[src/rtl/lif_pkg.sv]
// lif_pkg: shared Q4.4 types, constants and saturation helper for the LIF datapath
package lif_pkg;
  typedef logic signed [7:0] q44_t;
  localparam int Q44_ONE = 16;
  localparam int Q44_MAX = 127;
  localparam int Q44_MIN = -128;
  function automatic q44_t sat8(input logic signed [31:0] v);
    return v > Q44_MAX ? q44_t'(Q44_MAX) : v < Q44_MIN ? q44_t'(Q44_MIN) : q44_t'(v);
  endfunction
endpackage

[src/rtl/lif_synapse_driver_if.sv]
// lif_synapse_driver_if: spike, weight-write and current/counter signals of the synapse driver
interface lif_synapse_driver_if #(parameter int N_IN = 4) ();
  import lif_pkg::*;
  localparam int AW = $clog2(N_IN);
  logic            en;
  logic [N_IN-1:0] spk_in;
  logic            w_we;
  logic [AW-1:0]   w_addr;
  q44_t            w_data;
  logic            cnt_clr;
  q44_t            I_q4_4;
  logic [7:0]      evt_cnt;
  modport master (output en, spk_in, w_we, w_addr, w_data, cnt_clr, input I_q4_4, evt_cnt);
  modport slave (input en, spk_in, w_we, w_addr, w_data, cnt_clr, output I_q4_4, evt_cnt);
endinterface

[src/rtl/lif_weight_bank.sv]
// lif_weight_bank: N_IN x Q4.4 weight registers, sync write, all weights read in parallel
module lif_weight_bank
  import lif_pkg::*;
#(
  parameter int   N_IN    = 4,
  parameter q44_t W_RESET = 8'sd16
) (
  input  logic                    clk,
  input  logic                    rst,
  input  logic                    we_i,
  input  logic [$clog2(N_IN)-1:0] addr_i,
  input  q44_t                    data_i,
  output q44_t [N_IN-1:0]         w_o
);
  q44_t [N_IN-1:0] w_q;
  assign w_o = w_q;
  // reset loads the default weight everywhere; out-of-range addresses are dropped
  always_ff @(posedge clk) begin
    if (rst) w_q <= {N_IN{W_RESET}};
    else if (we_i && 32'(addr_i) < N_IN) w_q[addr_i] <= data_i;
  end
endmodule

[src/rtl/lif_synapse_driver.sv]
// lif_synapse_driver: weighted spike sum into a decaying saturating Q4.4 current plus event counter
module lif_synapse_driver
  import lif_pkg::*;
#(
  parameter int   N_IN         = 4,
  parameter int   TAU_SH       = 2,
  parameter q44_t W_RESET_Q4_4 = 8'sd16
) (
  input logic clk,
  input logic rst,
  lif_synapse_driver_if.slave bus
);
  localparam int SW = 8 + $clog2(N_IN) + 1;
  q44_t [N_IN-1:0]    w;
  logic signed [SW-1:0] sum;
  logic signed [SW:0]   nxt;
  logic [8:0]           pc, cs;
  q44_t                 i_q, i_d;
  logic [7:0]           evt_q, evt_d;
  lif_weight_bank #(.N_IN(N_IN), .W_RESET(W_RESET_Q4_4)) u_bank (
    .clk(clk), .rst(rst), .we_i(bus.w_we), .addr_i(bus.w_addr), .data_i(bus.w_data), .w_o(w)
  );
  // weighted spike sum and popcount over the current (pre-write) weights
  always_comb begin
    sum = '0;
    pc = '0;
    for (int k = 0; k < N_IN; k++) begin
      sum = sum + (bus.spk_in[k] ? SW'(w[k]) : '0);
      pc = pc + 9'(bus.spk_in[k]);
    end
    nxt = (SW+1)'(i_q) - (SW+1)'(i_q >>> TAU_SH) + (SW+1)'(sum);
    cs = 9'(evt_q) + pc;
    i_d = bus.en ? sat8(32'(nxt)) : i_q;
    evt_d = bus.cnt_clr ? 8'd0 : bus.en ? (cs[8] ? 8'd255 : cs[7:0]) : evt_q;
  end
  // current and event counter registers
  always_ff @(posedge clk) begin
    if (rst) begin
      i_q <= '0;
      evt_q <= '0;
    end else begin
      i_q <= i_d;
      evt_q <= evt_d;
    end
  end
  assign bus.I_q4_4 = i_q;
  assign bus.evt_cnt = evt_q;
endmodule

[src/flat_wrapper.sv]
// flat-port wrapper written by rule: the top's interface ports become plain ports
module lif_synapse_driver_flat import lif_pkg::*;
#(
  parameter int   N_IN         = 4,
  parameter int   TAU_SH       = 2,
  parameter q44_t W_RESET_Q4_4 = 8'sd16
)
  (clk, rst, bus_en, bus_spk_in, bus_w_we, bus_w_addr, bus_w_data, bus_cnt_clr, bus_I_q4_4, bus_evt_cnt);
  lif_synapse_driver_if #(.N_IN(N_IN)) bus_i ();
  input logic clk;
  input logic rst;
  input wire logic [$bits(bus_i.en)-1:0] bus_en;
  input wire logic [$bits(bus_i.spk_in)-1:0] bus_spk_in;
  input wire logic [$bits(bus_i.w_we)-1:0] bus_w_we;
  input wire logic [$bits(bus_i.w_addr)-1:0] bus_w_addr;
  input wire logic [$bits(bus_i.w_data)-1:0] bus_w_data;
  input wire logic [$bits(bus_i.cnt_clr)-1:0] bus_cnt_clr;
  output wire logic [$bits(bus_i.I_q4_4)-1:0] bus_I_q4_4;
  output wire logic [$bits(bus_i.evt_cnt)-1:0] bus_evt_cnt;
  assign bus_i.en = bus_en;
  assign bus_i.spk_in = bus_spk_in;
  assign bus_i.w_we = bus_w_we;
  assign bus_i.w_addr = bus_w_addr;
  assign bus_i.w_data = bus_w_data;
  assign bus_i.cnt_clr = bus_cnt_clr;
  assign bus_I_q4_4 = bus_i.I_q4_4;
  assign bus_evt_cnt = bus_i.evt_cnt;
  lif_synapse_driver #(.N_IN(N_IN), .TAU_SH(TAU_SH), .W_RESET_Q4_4(W_RESET_Q4_4)) u_core (.clk(clk), .rst(rst), .bus(bus_i));
endmodule
[config.mk]
export PLATFORM = asap7
export DESIGN_NAME = lif_synapse_driver_flat
export DESIGN_NICKNAME = d
export VERILOG_FILES = /design/src/rtl/lif_pkg.sv /design/src/rtl/lif_synapse_driver_if.sv /design/src/rtl/lif_weight_bank.sv /design/src/rtl/lif_synapse_driver.sv /design/src/flat_wrapper.sv
export SDC_FILE = /design/constraint.sdc
export NUM_CORES = 1
export LEC_CHECK = 0
export BUFFER_PORTS_ARGS = -buffer_cell BUFx2_ASAP7_75t_R
export CORE_ASPECT_RATIO = 0.6
export CORE_MARGIN = 2
export CORE_UTILIZATION = 45
export CORNER = BC
export DETAILED_ROUTE_END_ITERATION = 12
export PLACE_DENSITY_LB_ADDON = 0.05
export SLEW_MARGIN = 20
export SYNTH_ARGS = -nofsm -noshare
export SYNTH_HDL_FRONTEND = slang
export SYNTH_HIERARCHICAL = 1
export SYNTH_MINIMUM_KEEP_SIZE = 0
export SYNTH_SLANG_ARGS = --single-unit
[constraint.sdc]
# times in ps, capacitances in fF
create_clock -name clk -period 980 [get_ports clk]
set_input_delay 196 -clock clk [delete_from_list [all_inputs] [get_ports clk]]
set_output_delay 196 -clock clk [all_outputs]
set_load 10 [all_outputs]
==> impl_metrics.tcl, run 1 <==
set metrics [dict create \
    synth_top_flop_cell "DFFHQNx1" \
    routed-wl-m3_um 434 \
    clock-sinks 48 \
    max_cap_viol_count 0 \
    ios 35 \
    ys_seq_elements 48 \
    fin_setup_tns_ps 0 \
    arrival_ps 877 \
    yosysMostFrequentCell "INVx1" \
    synthTopCellsByCount "92 x INVx1, 48 x DFFHQNx1, 36 x AND2x2, 29 x FAx1, 28 x OA211x2" \
    rr_worst_depth 25 \
    via_count 3848 \
    core_area_um2 120 \
    slew_headroom 0.569 \
    wl_per_cell_um 2.01 \
    hold_path_depth 1 \
    cts_setup_buffers 0 \
    end_kind "register" \
    yosys-top-cells-area "DFFHQNx1 25%, FAx1 11%, INVx1 7.1%" \
    worstPathMaxFanout 12 \
    drc 0 \
    synth_compound_gate_area_share 0.215 \
    grt.total_usage 0.0564 \
    hold_slack_ps 41.4 \
    skew_ps 2.06 \
    cts_tree "done" \
    synthSimpleGateAreaFrac 0.242 \
    floorplan.initialDensity 0.469 \
    dp_hpwl_um 869 \
    clk_latency_ps 45 \
    dieWidth_um 18.4 \
    final_hold_viol_count 0 \
    dieArea_um2 234 \
    place.gp.congestion 0.569 \
    ctsResizeCount 0 \
    yosys_warnings 34 \
    synth_xor_area_frac 0.0660 \
    synth_comb_area_leader "simple AND/OR/NAND/NOR gates" \
    cts.hold.buffers_added 0 \
    synth-seq-area-share 0.248 \
    synthArstFlopShare 0 \
    avgSynthCellArea_um2 0.124 \
    syn_area_um2 56.4 \
    ir_drop_v 0.00198 \
    layout.nets 524 \
    clock_path_buffers 2 \
    overflow 0 \
    critPathKind "primary input to register" \
    ant_nets 0 \
    synthToLayoutAreaGrowth_pct 5.67 \
    path_clk_slew_ps 22 \
    period_minus_slack_ps 840 \
    drt_iter0_drc 92 \
    grt_max_degree 31 \
    dr.pass1.iters 4 \
    slew_violations 0 \
    fmaxAchievable_mhz 1190 \
    wl_m2_um 526 \
    diodes 0 \
    syn_nets 504 \
    rsz0062_at_grt "no" \
    cts-root-buf "BUFx4" \
    synth_top_area_share 0.248 \
    grt_pass1_wl_um 1760 \
    port_buffers 34 \
    leakagePower_nw 39.1 \
    power-per-cell-area_nw_per_um2 7050 \
    synth_adder_area_share 0.119 \
    drt_wl_total_um 1080 \
    synth_top_area_cell "DFFHQNx1" \
    avgViaCountPerCell 7.14 \
    critPathRequiredTime_ps 1017 \
    ys_types 45 \
    grt_pass1_vias 3480 \
    status "finished clean" \
    drive_above_1_share 0.386 \
    rows 31 \
    synthCells 456 \
    wl_m4_um 99 \
    die_h_um 12.7 \
    hold_path_class "register to register" \
    cts_max_level 2 \
    max_slew.worst_pin.slew_ps 138 \
    setup_viol 0 \
    startpoint_type "primary input" \
    numCtsBuffers 5 \
    fin_crit_sh 0.857 \
]
[area by class of cell]
class                   count  area, um^2
fillers                   627        60.7
inverters                  93        4.10
clock inverters             3       0.467
flip-flops and latches     48        14.0
well taps                  62        1.81
multi-input cells         294        36.2
clock buffers               5       0.510
repair buffers             34        2.48
[worst max-delay path: stages]
cell,delay [ps]
BUFx2,22
AND2x2,24
FAx1,26
INVx1,14
FAx1,65
INVx1,23
FAx1,48
FAx1,59
FAx1,27
INVx1,13
FAx1,18
INVx1,17
FAx1,26
INVx1,10
AO221x1,30
NAND2x1,14
OA21x2,20
AOI21x1,9
FAx1,55
INVx1,22
AND5x1,30
OR2x2,16
AND4x1,40
OR3x1,24
AO32x1,21
[routing by layer]
metal  track usage  share of wire
M2           0.159           0.49
M3          0.0898           0.40
M4          0.0166          0.091
M5          0.0112          0.021
M6               0              0
M7               0              0
[path summary, 6_finish.rpt]
path / slack [ps] / startpoint / end
worst max register to register: 270 / u_core/u_bank/w_o[18] / u_core/bus.I_q4_4[1]
worst min register to register: 41 / u_core/u_bank/w_o[19] / u_core/u_bank/w_o[19]
worst min-delay path: 41 / u_core/u_bank/w_o[19] / u_core/u_bank/w_o[19]
worst max-delay path: 140 / bus_spk_in[1] / u_core/bus.I_q4_4[1]
[power breakdown]
part	switching, mW	total [mW]	leakage, nW	internal [mW]
logic	0.154	0.286	30.8	0.132
clock network	0.0281	0.0426	0.572	0.0145
registers	0.00637	0.0911	7.69	0.0848
[cell families (layout without fill, tap and decap cells)]
family / count (synthesis) / after routing
flip-flops: 48 / 48
XOR/XNOR: 23 / 23
buffers and inverters: 114 / 135
adder cells (fa/ha/maj): 35 / 35
AND/OR/NAND/NOR: 142 / 142
AO/OA/AOI/OAI: 94 / 94
[through the flow]
| step | setup WS [ps] | power (mW) | area [um^2] | util | cells |
|---|---|---|---|---|---|
| 2_1_floorplan | 144 | 0.361 | 56.4 | - | 456 |
| 3_3_place_gp | 104 | 0.379 | 58.6 | 0.487 | 531 |
| 3_5_place_dp | 93.6 | 0.379 | 58.6 | 0.487 | 531 |
| 4_1_cts | 145 | 0.420 | 59.6 | 0.495 | 539 |
| 5_1_grt | 112 | 0.435 | 59.6 | 0.495 | 539 |
| 6_report | 140 | 0.420 | 59.6 | 0.495 | 539 |
[cell usage in the layout (no fill, tap or decap), types with 2 or more instances in the layout]
cell type | netlist | final
NAND2x2 | 2 | 2
FAx1 | 29 | 29
AO21x2 | 6 | 6
OA211x2 | 28 | 28
OR5x1 | 3 | 3
AND3x1 | 3 | 3
AO32x1 | 6 | 6
OR3x1 | 15 | 15
OA22x2 | 2 | 2
AND2x2 | 36 | 36
OA31x2 | 6 | 6
OAI21x1 | 6 | 6
OA21x2 | 13 | 13
AO221x1 | 2 | 2
BUFx2 | 10 | 34
AO21x1 | 9 | 9
OAI22x1 | 2 | 2
AND4x1 | 6 | 6
NAND2x1 | 27 | 27
AO31x2 | 4 | 4
AOI211x1 | 2 | 2
BUFx4 | 0 | 5
DFFHQNx1 | 48 | 48
AND5x1 | 8 | 8
OR4x1 | 11 | 11
MAJx2 | 6 | 6
XOR2x2 | 6 | 6
NOR2x1 | 14 | 14
INVx3 | 1 | 3
XNOR2x2 | 15 | 15
INVx1 | 92 | 92
AOI21x1 | 4 | 4
OR2x2 | 12 | 12
XNOR2x1 | 2 | 2
[sequential cells by signal (all words and copies together) (netlist names)]
name	cells
u_core/bus.evt_cnt	8
u_core/bus.I_q4_4	8
u_core/u_bank/w_o	32
Note: power is estimated with default switching activity, not from simulation.
==> inputs of run 2 (changes only) <==
--- a/config.mk
+++ b/config.mk
@@ -5,12 +5,12 @@
 export SDC_FILE = /design/constraint.sdc
 export NUM_CORES = 1
 export LEC_CHECK = 0
-export BUFFER_PORTS_ARGS = -buffer_cell BUFx2_ASAP7_75t_R
 export CORE_ASPECT_RATIO = 0.6
 export CORE_MARGIN = 2
 export CORE_UTILIZATION = 45
 export CORNER = BC
 export DETAILED_ROUTE_END_ITERATION = 12
+export DONT_BUFFER_PORTS = 1
 export PLACE_DENSITY_LB_ADDON = 0.05
 export SLEW_MARGIN = 20
 export SYNTH_ARGS = -nofsm -noshare
==> run 2 against run 1 <==
Critical path depth shrank 1. Final area decreased by 3.9%. Die area stayed put. Maximum frequency rose by 4.2%. Combinational power fell by 3%. Clock skew up 0.48 ps. Count of clock-buffer cells in the layout increased by 1. Register-to-register slack better by 3 ps. Clock power rose by 32%.
==> impl_metrics.tcl, run 2 (synthesis results as in run 1) <==
set metrics [dict create \
    slew_violations 0 \
    arrival_ps 843 \
    wl_per_cell_um 2.16 \
    critical_path.startpoint "bus_spk_in[2]" \
    worstPathMaxFanout 11 \
    fin_setup_tns_ps 0 \
    power-per-cell-area_nw_per_um2 7390 \
    drive_above_1_share 0.339 \
    startpoint_type "primary input" \
    crit_path_frequent_cell "FAx1" \
    layout_common_cells "92 x INVx1, 48 x DFFHQNx1, 36 x AND2x2" \
    r2r-start "u_core/u_bank/w_o[18]" \
    ir_drop_v 0.00174 \
    diodes 0 \
    slew_headroom 0.578 \
    setup_viol 0 \
    dr.pass1.iters 3 \
    ctsResizeCount 0 \
    critPathKind "primary input to register" \
    ant_nets 0 \
    max_slew.worst_pin.slew_ps 135 \
    cts_setup_buffers 0 \
    clock_path_buffers 2 \
    port_buffers 0 \
    final_hold_viol_count 0 \
    cp_cell_sequence "AND2x2 -> FAx1 -> INVx1 -> FAx1 -> INVx1 -> FAx1 -> FAx1 -> FAx1 -> INVx1 -> FAx1 -> INVx1 -> FAx1 -> INVx1 -> AO221x1 -> NAND2x1 -> OA21x2 -> AOI21x1 -> FAx1 -> INVx1 -> AND5x1 -> OR2x2 -> AND4x1 -> OR3x1 -> AO32x1" \
    grt_pass1_vias 3361 \
    cts_max_level 2 \
    avgViaCountPerCell 7.26 \
    dieWidth_um 18.4 \
    grt.total_usage 0.0565 \
    drt_iter0_drc 102 \
    period_minus_slack_ps 806 \
    drc 0 \
    rows 31 \
    dp_hpwl_um 872 \
    cts-root-buf "BUFx4" \
    cts_tree "done" \
    hold_start "u_core/u_bank/w_o[19]" \
    clock-sinks 48 \
    leakagePower_nw 37.8 \
    cp_slowest_cell "FAx1" \
    place_inst 497 \
    dieArea_um2 234 \
    drt_wl_total_um 1090 \
    status "finished clean" \
    path_clk_slew_ps 23 \
    rsz0062_at_grt "no" \
    largest_reg_flops 32 \
    critPathMaxStageDelay_ps 66 \
    critPathTopFamily "adder cells" \
    clk_latency_ps 46 \
    die_h_um 12.7 \
    worst-path-buf-inv 6 \
    cts.hold.buffers_added 0 \
    final_util 0.476 \
    floorplan.initialDensity 0.469 \
    synthToLayoutAreaGrowth_pct 1.55 \
    overflow 0 \
    skew_ps 2.54 \
    via_count 3667 \
    grt_max_degree 31 \
    fin_crit_sh 0.823 \
    post_layout_nonfiller_instances 505 \
    critPathRequiredTime_ps 1017 \
    max_cap_viol_count 0 \
    ios 35 \
    core_area_um2 120 \
    place.gp.congestion 0.575 \
    hold_path_class "register to register" \
    fmaxAchievable_mhz 1240 \
    numCtsBuffers 5 \
    layout_commonest_cell "INVx1" \
    layout.nets 490 \
    grt_pass1_wl_um 1730 \
    end_kind "register" \
]
## run 2: cell types whose count changed in the layout (fill, tap and decap cells not counted), sizes merged
cell,before,now
BUF,39,6
CKINVDC,1,0
## run 2: worst register-to-register path: cells and delay by family, from the launching register on
| kind | cells | stage delay, ps |
|---|---|---|
| adders and majority gates | 8 | 323 |
| and+or+nand+nor | 6 | 143 |
| buffers and inverters | 7 | 109 |
| AOI/OAI and AO/OA | 4 | 81 |
| DFF | 1 | 43 |
## run 2: cell type report
cell class              instances  area, um^2
fillers                       612        63.0
multi-input cells             294        36.2
flip-flops and latches         48        14.0
inverters                      93        4.10
well taps                      62        1.81
clock buffers                   6       0.948
clock inverters                 2       0.190
## run 2: worst paths after layout
check,cells past startpoint,endpoint,slack [ps]
worst min register to register,1,u_core/u_bank/w_o[19],41
worst min-delay path,1,u_core/u_bank/w_o[19],41
worst max-delay path,24,u_core/bus.I_q4_4[4],174
worst max register to register,25,u_core/bus.I_q4_4[4],273
## run 2: through the flow
stage / cell area [um^2] / hold slack (ps) / setup WS (ps) / power (mW)
after floorplan: 56.4 / 39.1 / 144 / 0.361
after global placement: 56.1 / 40.4 / 133 / 0.368
after detailed placement: 56.1 / 40.4 / 125 / 0.369
after CTS: 57.2 / 40.9 / 177 / 0.423
after global routing: 57.2 / 42.7 / 149 / 0.437
final: 57.2 / 40.9 / 174 / 0.423
## run 2: power by group
group	switching [mW]	internal [mW]
Clock	0.0287	0.0274
Sequential	0.00630	0.0848
Combinational	0.148	0.127
## run 2: metal layers
layer | global-route usage | routed length [um] | vias to the layer above
M7 | 0 | 0 | -
M2 | 0.150 | 529 | 2058
M1 | - | - | 1419
M3 | 0.0893 | 422 | 163
M5 | 0.0148 | 38 | 0
M4 | 0.0237 | 98 | 27
M6 | 0 | 0 | 0
==> inputs of run 3 (changes only) <==
==> constraint.sdc (replaced) <==
# times in ps, capacitances in fF
create_clock -name clk -period 720 [get_ports clk]
set_input_delay 144 -clock clk [delete_from_list [all_inputs] [get_ports clk]]
set_output_delay 144 -clock clk [all_outputs]
set_load 10 [all_outputs]
==> run 3 against run 2 <==
Die area stayed put. First-iteration DRC count did not move. Global-route usage is 0.13 points higher. Clock power up 20%. Final cell count up 3.2%. Routed wire length grew 2.9%. Critical path depth decreased by 2. Non-clock buffer count rose by 16. Worst hold slack improved by 0.51 ps. Via count increased by 3.7%. Clock skew is 0.31 ps higher. Worst setup slack lost 140 ps. Critical endpoint is now u_core/bus.I_q4_4[5]. Largest cell class unchanged. Largest power group unchanged.
==> impl_metrics.tcl, run 3 (synthesis results as in run 1) <==
set metrics [dict create \
    status "finished clean" \
    routed-wl-m3_um 448 \
    multi_input_area_um2 36.4 \
    layout_commonest_cell "INVx1" \
    numCtsBuffers 5 \
    leakagePower_nw 39.7 \
    dieWidth_um 18.4 \
    drc 0 \
    clockPowerShare 0.112 \
    drt_wl_total_um 1120 \
    period_minus_slack_ps 690 \
    switchingPower_uw 254 \
    end_kind "register" \
    port_buffers 0 \
    regToRegEndpoint "u_core/bus.I_q4_4[5]" \
    critPathMaxStageDelay_ps 62 \
    final_util 0.488 \
    fmaxAchievable_mhz 1450 \
    setup_viol 0 \
    cp_cell_sequence "AND2x2 -> FAx1 -> INVx1 -> FAx1 -> XNOR2x1 -> OR5x1 -> NAND2x1 -> XNOR2x2 -> FAx1 -> FAx1 -> INVx1 -> AO221x1 -> NAND2x1 -> OA21x2 -> AOI21x1 -> FAx1 -> INVx1 -> AND5x1 -> OR2x2 -> AND4x2 -> OA31x2 -> OA31x2" \
    hold_start "u_core/u_bank/w_o[19]" \
    diodes 0 \
    r2r-start "u_core/u_bank/w_o[18]" \
    fin_setup_tns_ps 0 \
    hold_path_class "register to register" \
    place_inst 510 \
    rsz0062_at_grt "no" \
    die_h_um 12.7 \
    slew_headroom 0.570 \
    dp_hpwl_um 912 \
    layout_common_cells "92 x INVx1, 48 x DFFHQNx1, 33 x AND2x2" \
    synthToLayoutAreaGrowth_pct 4.19 \
    seq_power_share 0.206 \
    skew_ps 2.86 \
    worstPathMaxFanout 11 \
    hold_path_depth 1 \
    rows 31 \
    rrSetupSlack_ps 79 \
    p_int_uw 346 \
    dieArea_um2 234 \
    drt_iter0_drc 102 \
    crit_path_frequent_cell "FAx1" \
    floorplan.initialDensity 0.469 \
    arrival_ps 726 \
    critPathTopFamily "adder cells" \
    min_to "u_core/u_bank/w_o[19]" \
    ios 35 \
    path_clk_slew_ps 21 \
    pwr-share-comb 0.682 \
    grt_pass1_vias 3390 \
    critical_path.startpoint "bus_spk_in[2]" \
    ant_nets 0 \
    overflow 0 \
    avgViaCountPerCell 7.30 \
    post_layout_nonfiller_instances 521 \
    ir_drop_v 0.00303 \
    cp_slowest_cell "FAx1" \
    layout.nets 506 \
    fin_crit_sh 0.958 \
    clk_latency_ps 45 \
    grt_max_degree 31 \
    rr_worst_depth 25 \
    cts-root-buf "BUFx4" \
    swShare 0.424 \
    worst-path-buf-inv 3 \
    startpoint_type "primary input" \
    cts_setup_buffers 0 \
    slew_violations 0 \
    cts_tree "done" \
    final_hold_viol_count 0 \
    ctsResizeCount 0 \
    wl_m4_um 82 \
    drive_above_1_share 0.364 \
    wl_per_cell_um 2.15 \
    place.gp.congestion 0.567 \
    via_count 3801 \
    grt_pass1_wl_um 1770 \
    power-per-cell-area_nw_per_um2 10200 \
    hold_slack_ps 41.4 \
    cts_max_level 2 \
    clock-sinks 48 \
    max_cap_viol_count 0 \
    largest_reg_flops 32 \
    cts.hold.buffers_added 0 \
    wl_m2_um 548 \
    dr.pass1.iters 3 \
    critPathKind "primary input to register" \
    grt.total_usage 0.0578 \
    clock_path_buffers 2 \
    critPathRequiredTime_ps 757 \
    max_slew.worst_pin.slew_ps 137 \
    core_area_um2 120 \
    ff_latch_area_um2 14.0 \
    num-fill-cells 617 \
]
[run 3: layout make-up]
type,count,share of cell area
repair buffers,16,0.0248
well taps,62,0.0308
inverters,93,0.0698
multi-input cells,294,0.620
clock inverters,1,0.00199
flip-flops and latches,48,0.238
clock buffers,7,0.0146
[run 3: power by group through the flow]
stage	clock network (mW)	registers (mW)	logic [mW]
floorplan	0	0.127	0.366
global placement	0	0.128	0.407
detailed placement	0	0.128	0.409
CTS	0.0682	0.124	0.410
global route	0.0707	0.124	0.426
finish	0.0673	0.124	0.409
[run 3: through the flow]
step           total power, mW  area [um^2]  worst slack, ps
3_3_place_gp             0.535         57.5            -26.4
6_report                 0.601         58.7             30.3
2_1_floorplan            0.493         57.1            -35.4
4_1_cts                  0.602         58.5             16.7
3_5_place_dp             0.536         57.5            -34.7
5_1_grt                  0.622         58.7             2.14
[run 3: how the worst max path moves through the flow]
stage                           endpoint  slack (ps)  depth (start not counted)
floorplan           u_core/bus.I_q4_4[5]         -35                         25
global placement    u_core/bus.I_q4_4[6]         -26                         25
detailed placement  u_core/bus.I_q4_4[5]         -35                         25
CTS                 u_core/bus.I_q4_4[5]          17                         25
global route        u_core/bus.I_q4_4[4]           2                         24
finish              u_core/bus.I_q4_4[5]          30                         22
[run 3: worst reg2reg max path, stage delays in order (launching register included)]
cell and delay [ps]:
DFFHQNx1 43, INVx1 10, AND2x4 16, FAx1 27
INVx1 13, FAx1 52, INVx1 16, FAx1 44
FAx1 54, FAx1 23, INVx1 13, FAx1 17
INVx1 19, FAx1 28, INVx1 10, AO221x1 30
NAND2x1 15, OA21x2 19, AOI21x1 9, FAx1 42
INVx1 14, AND5x1 27, OR2x2 16, AND4x2 33
OA31x2 26, OA31x2 18
[run 3: metal layers]
metal,vias to the layer above,share of wire,track usage
M2,2126,0.49,0.161
M7,-,0,0
M1,1451,-,-
M6,0,0,0
M5,2,0.037,0.0146
M3,188,0.40,0.0922
M4,34,0.073,0.0162
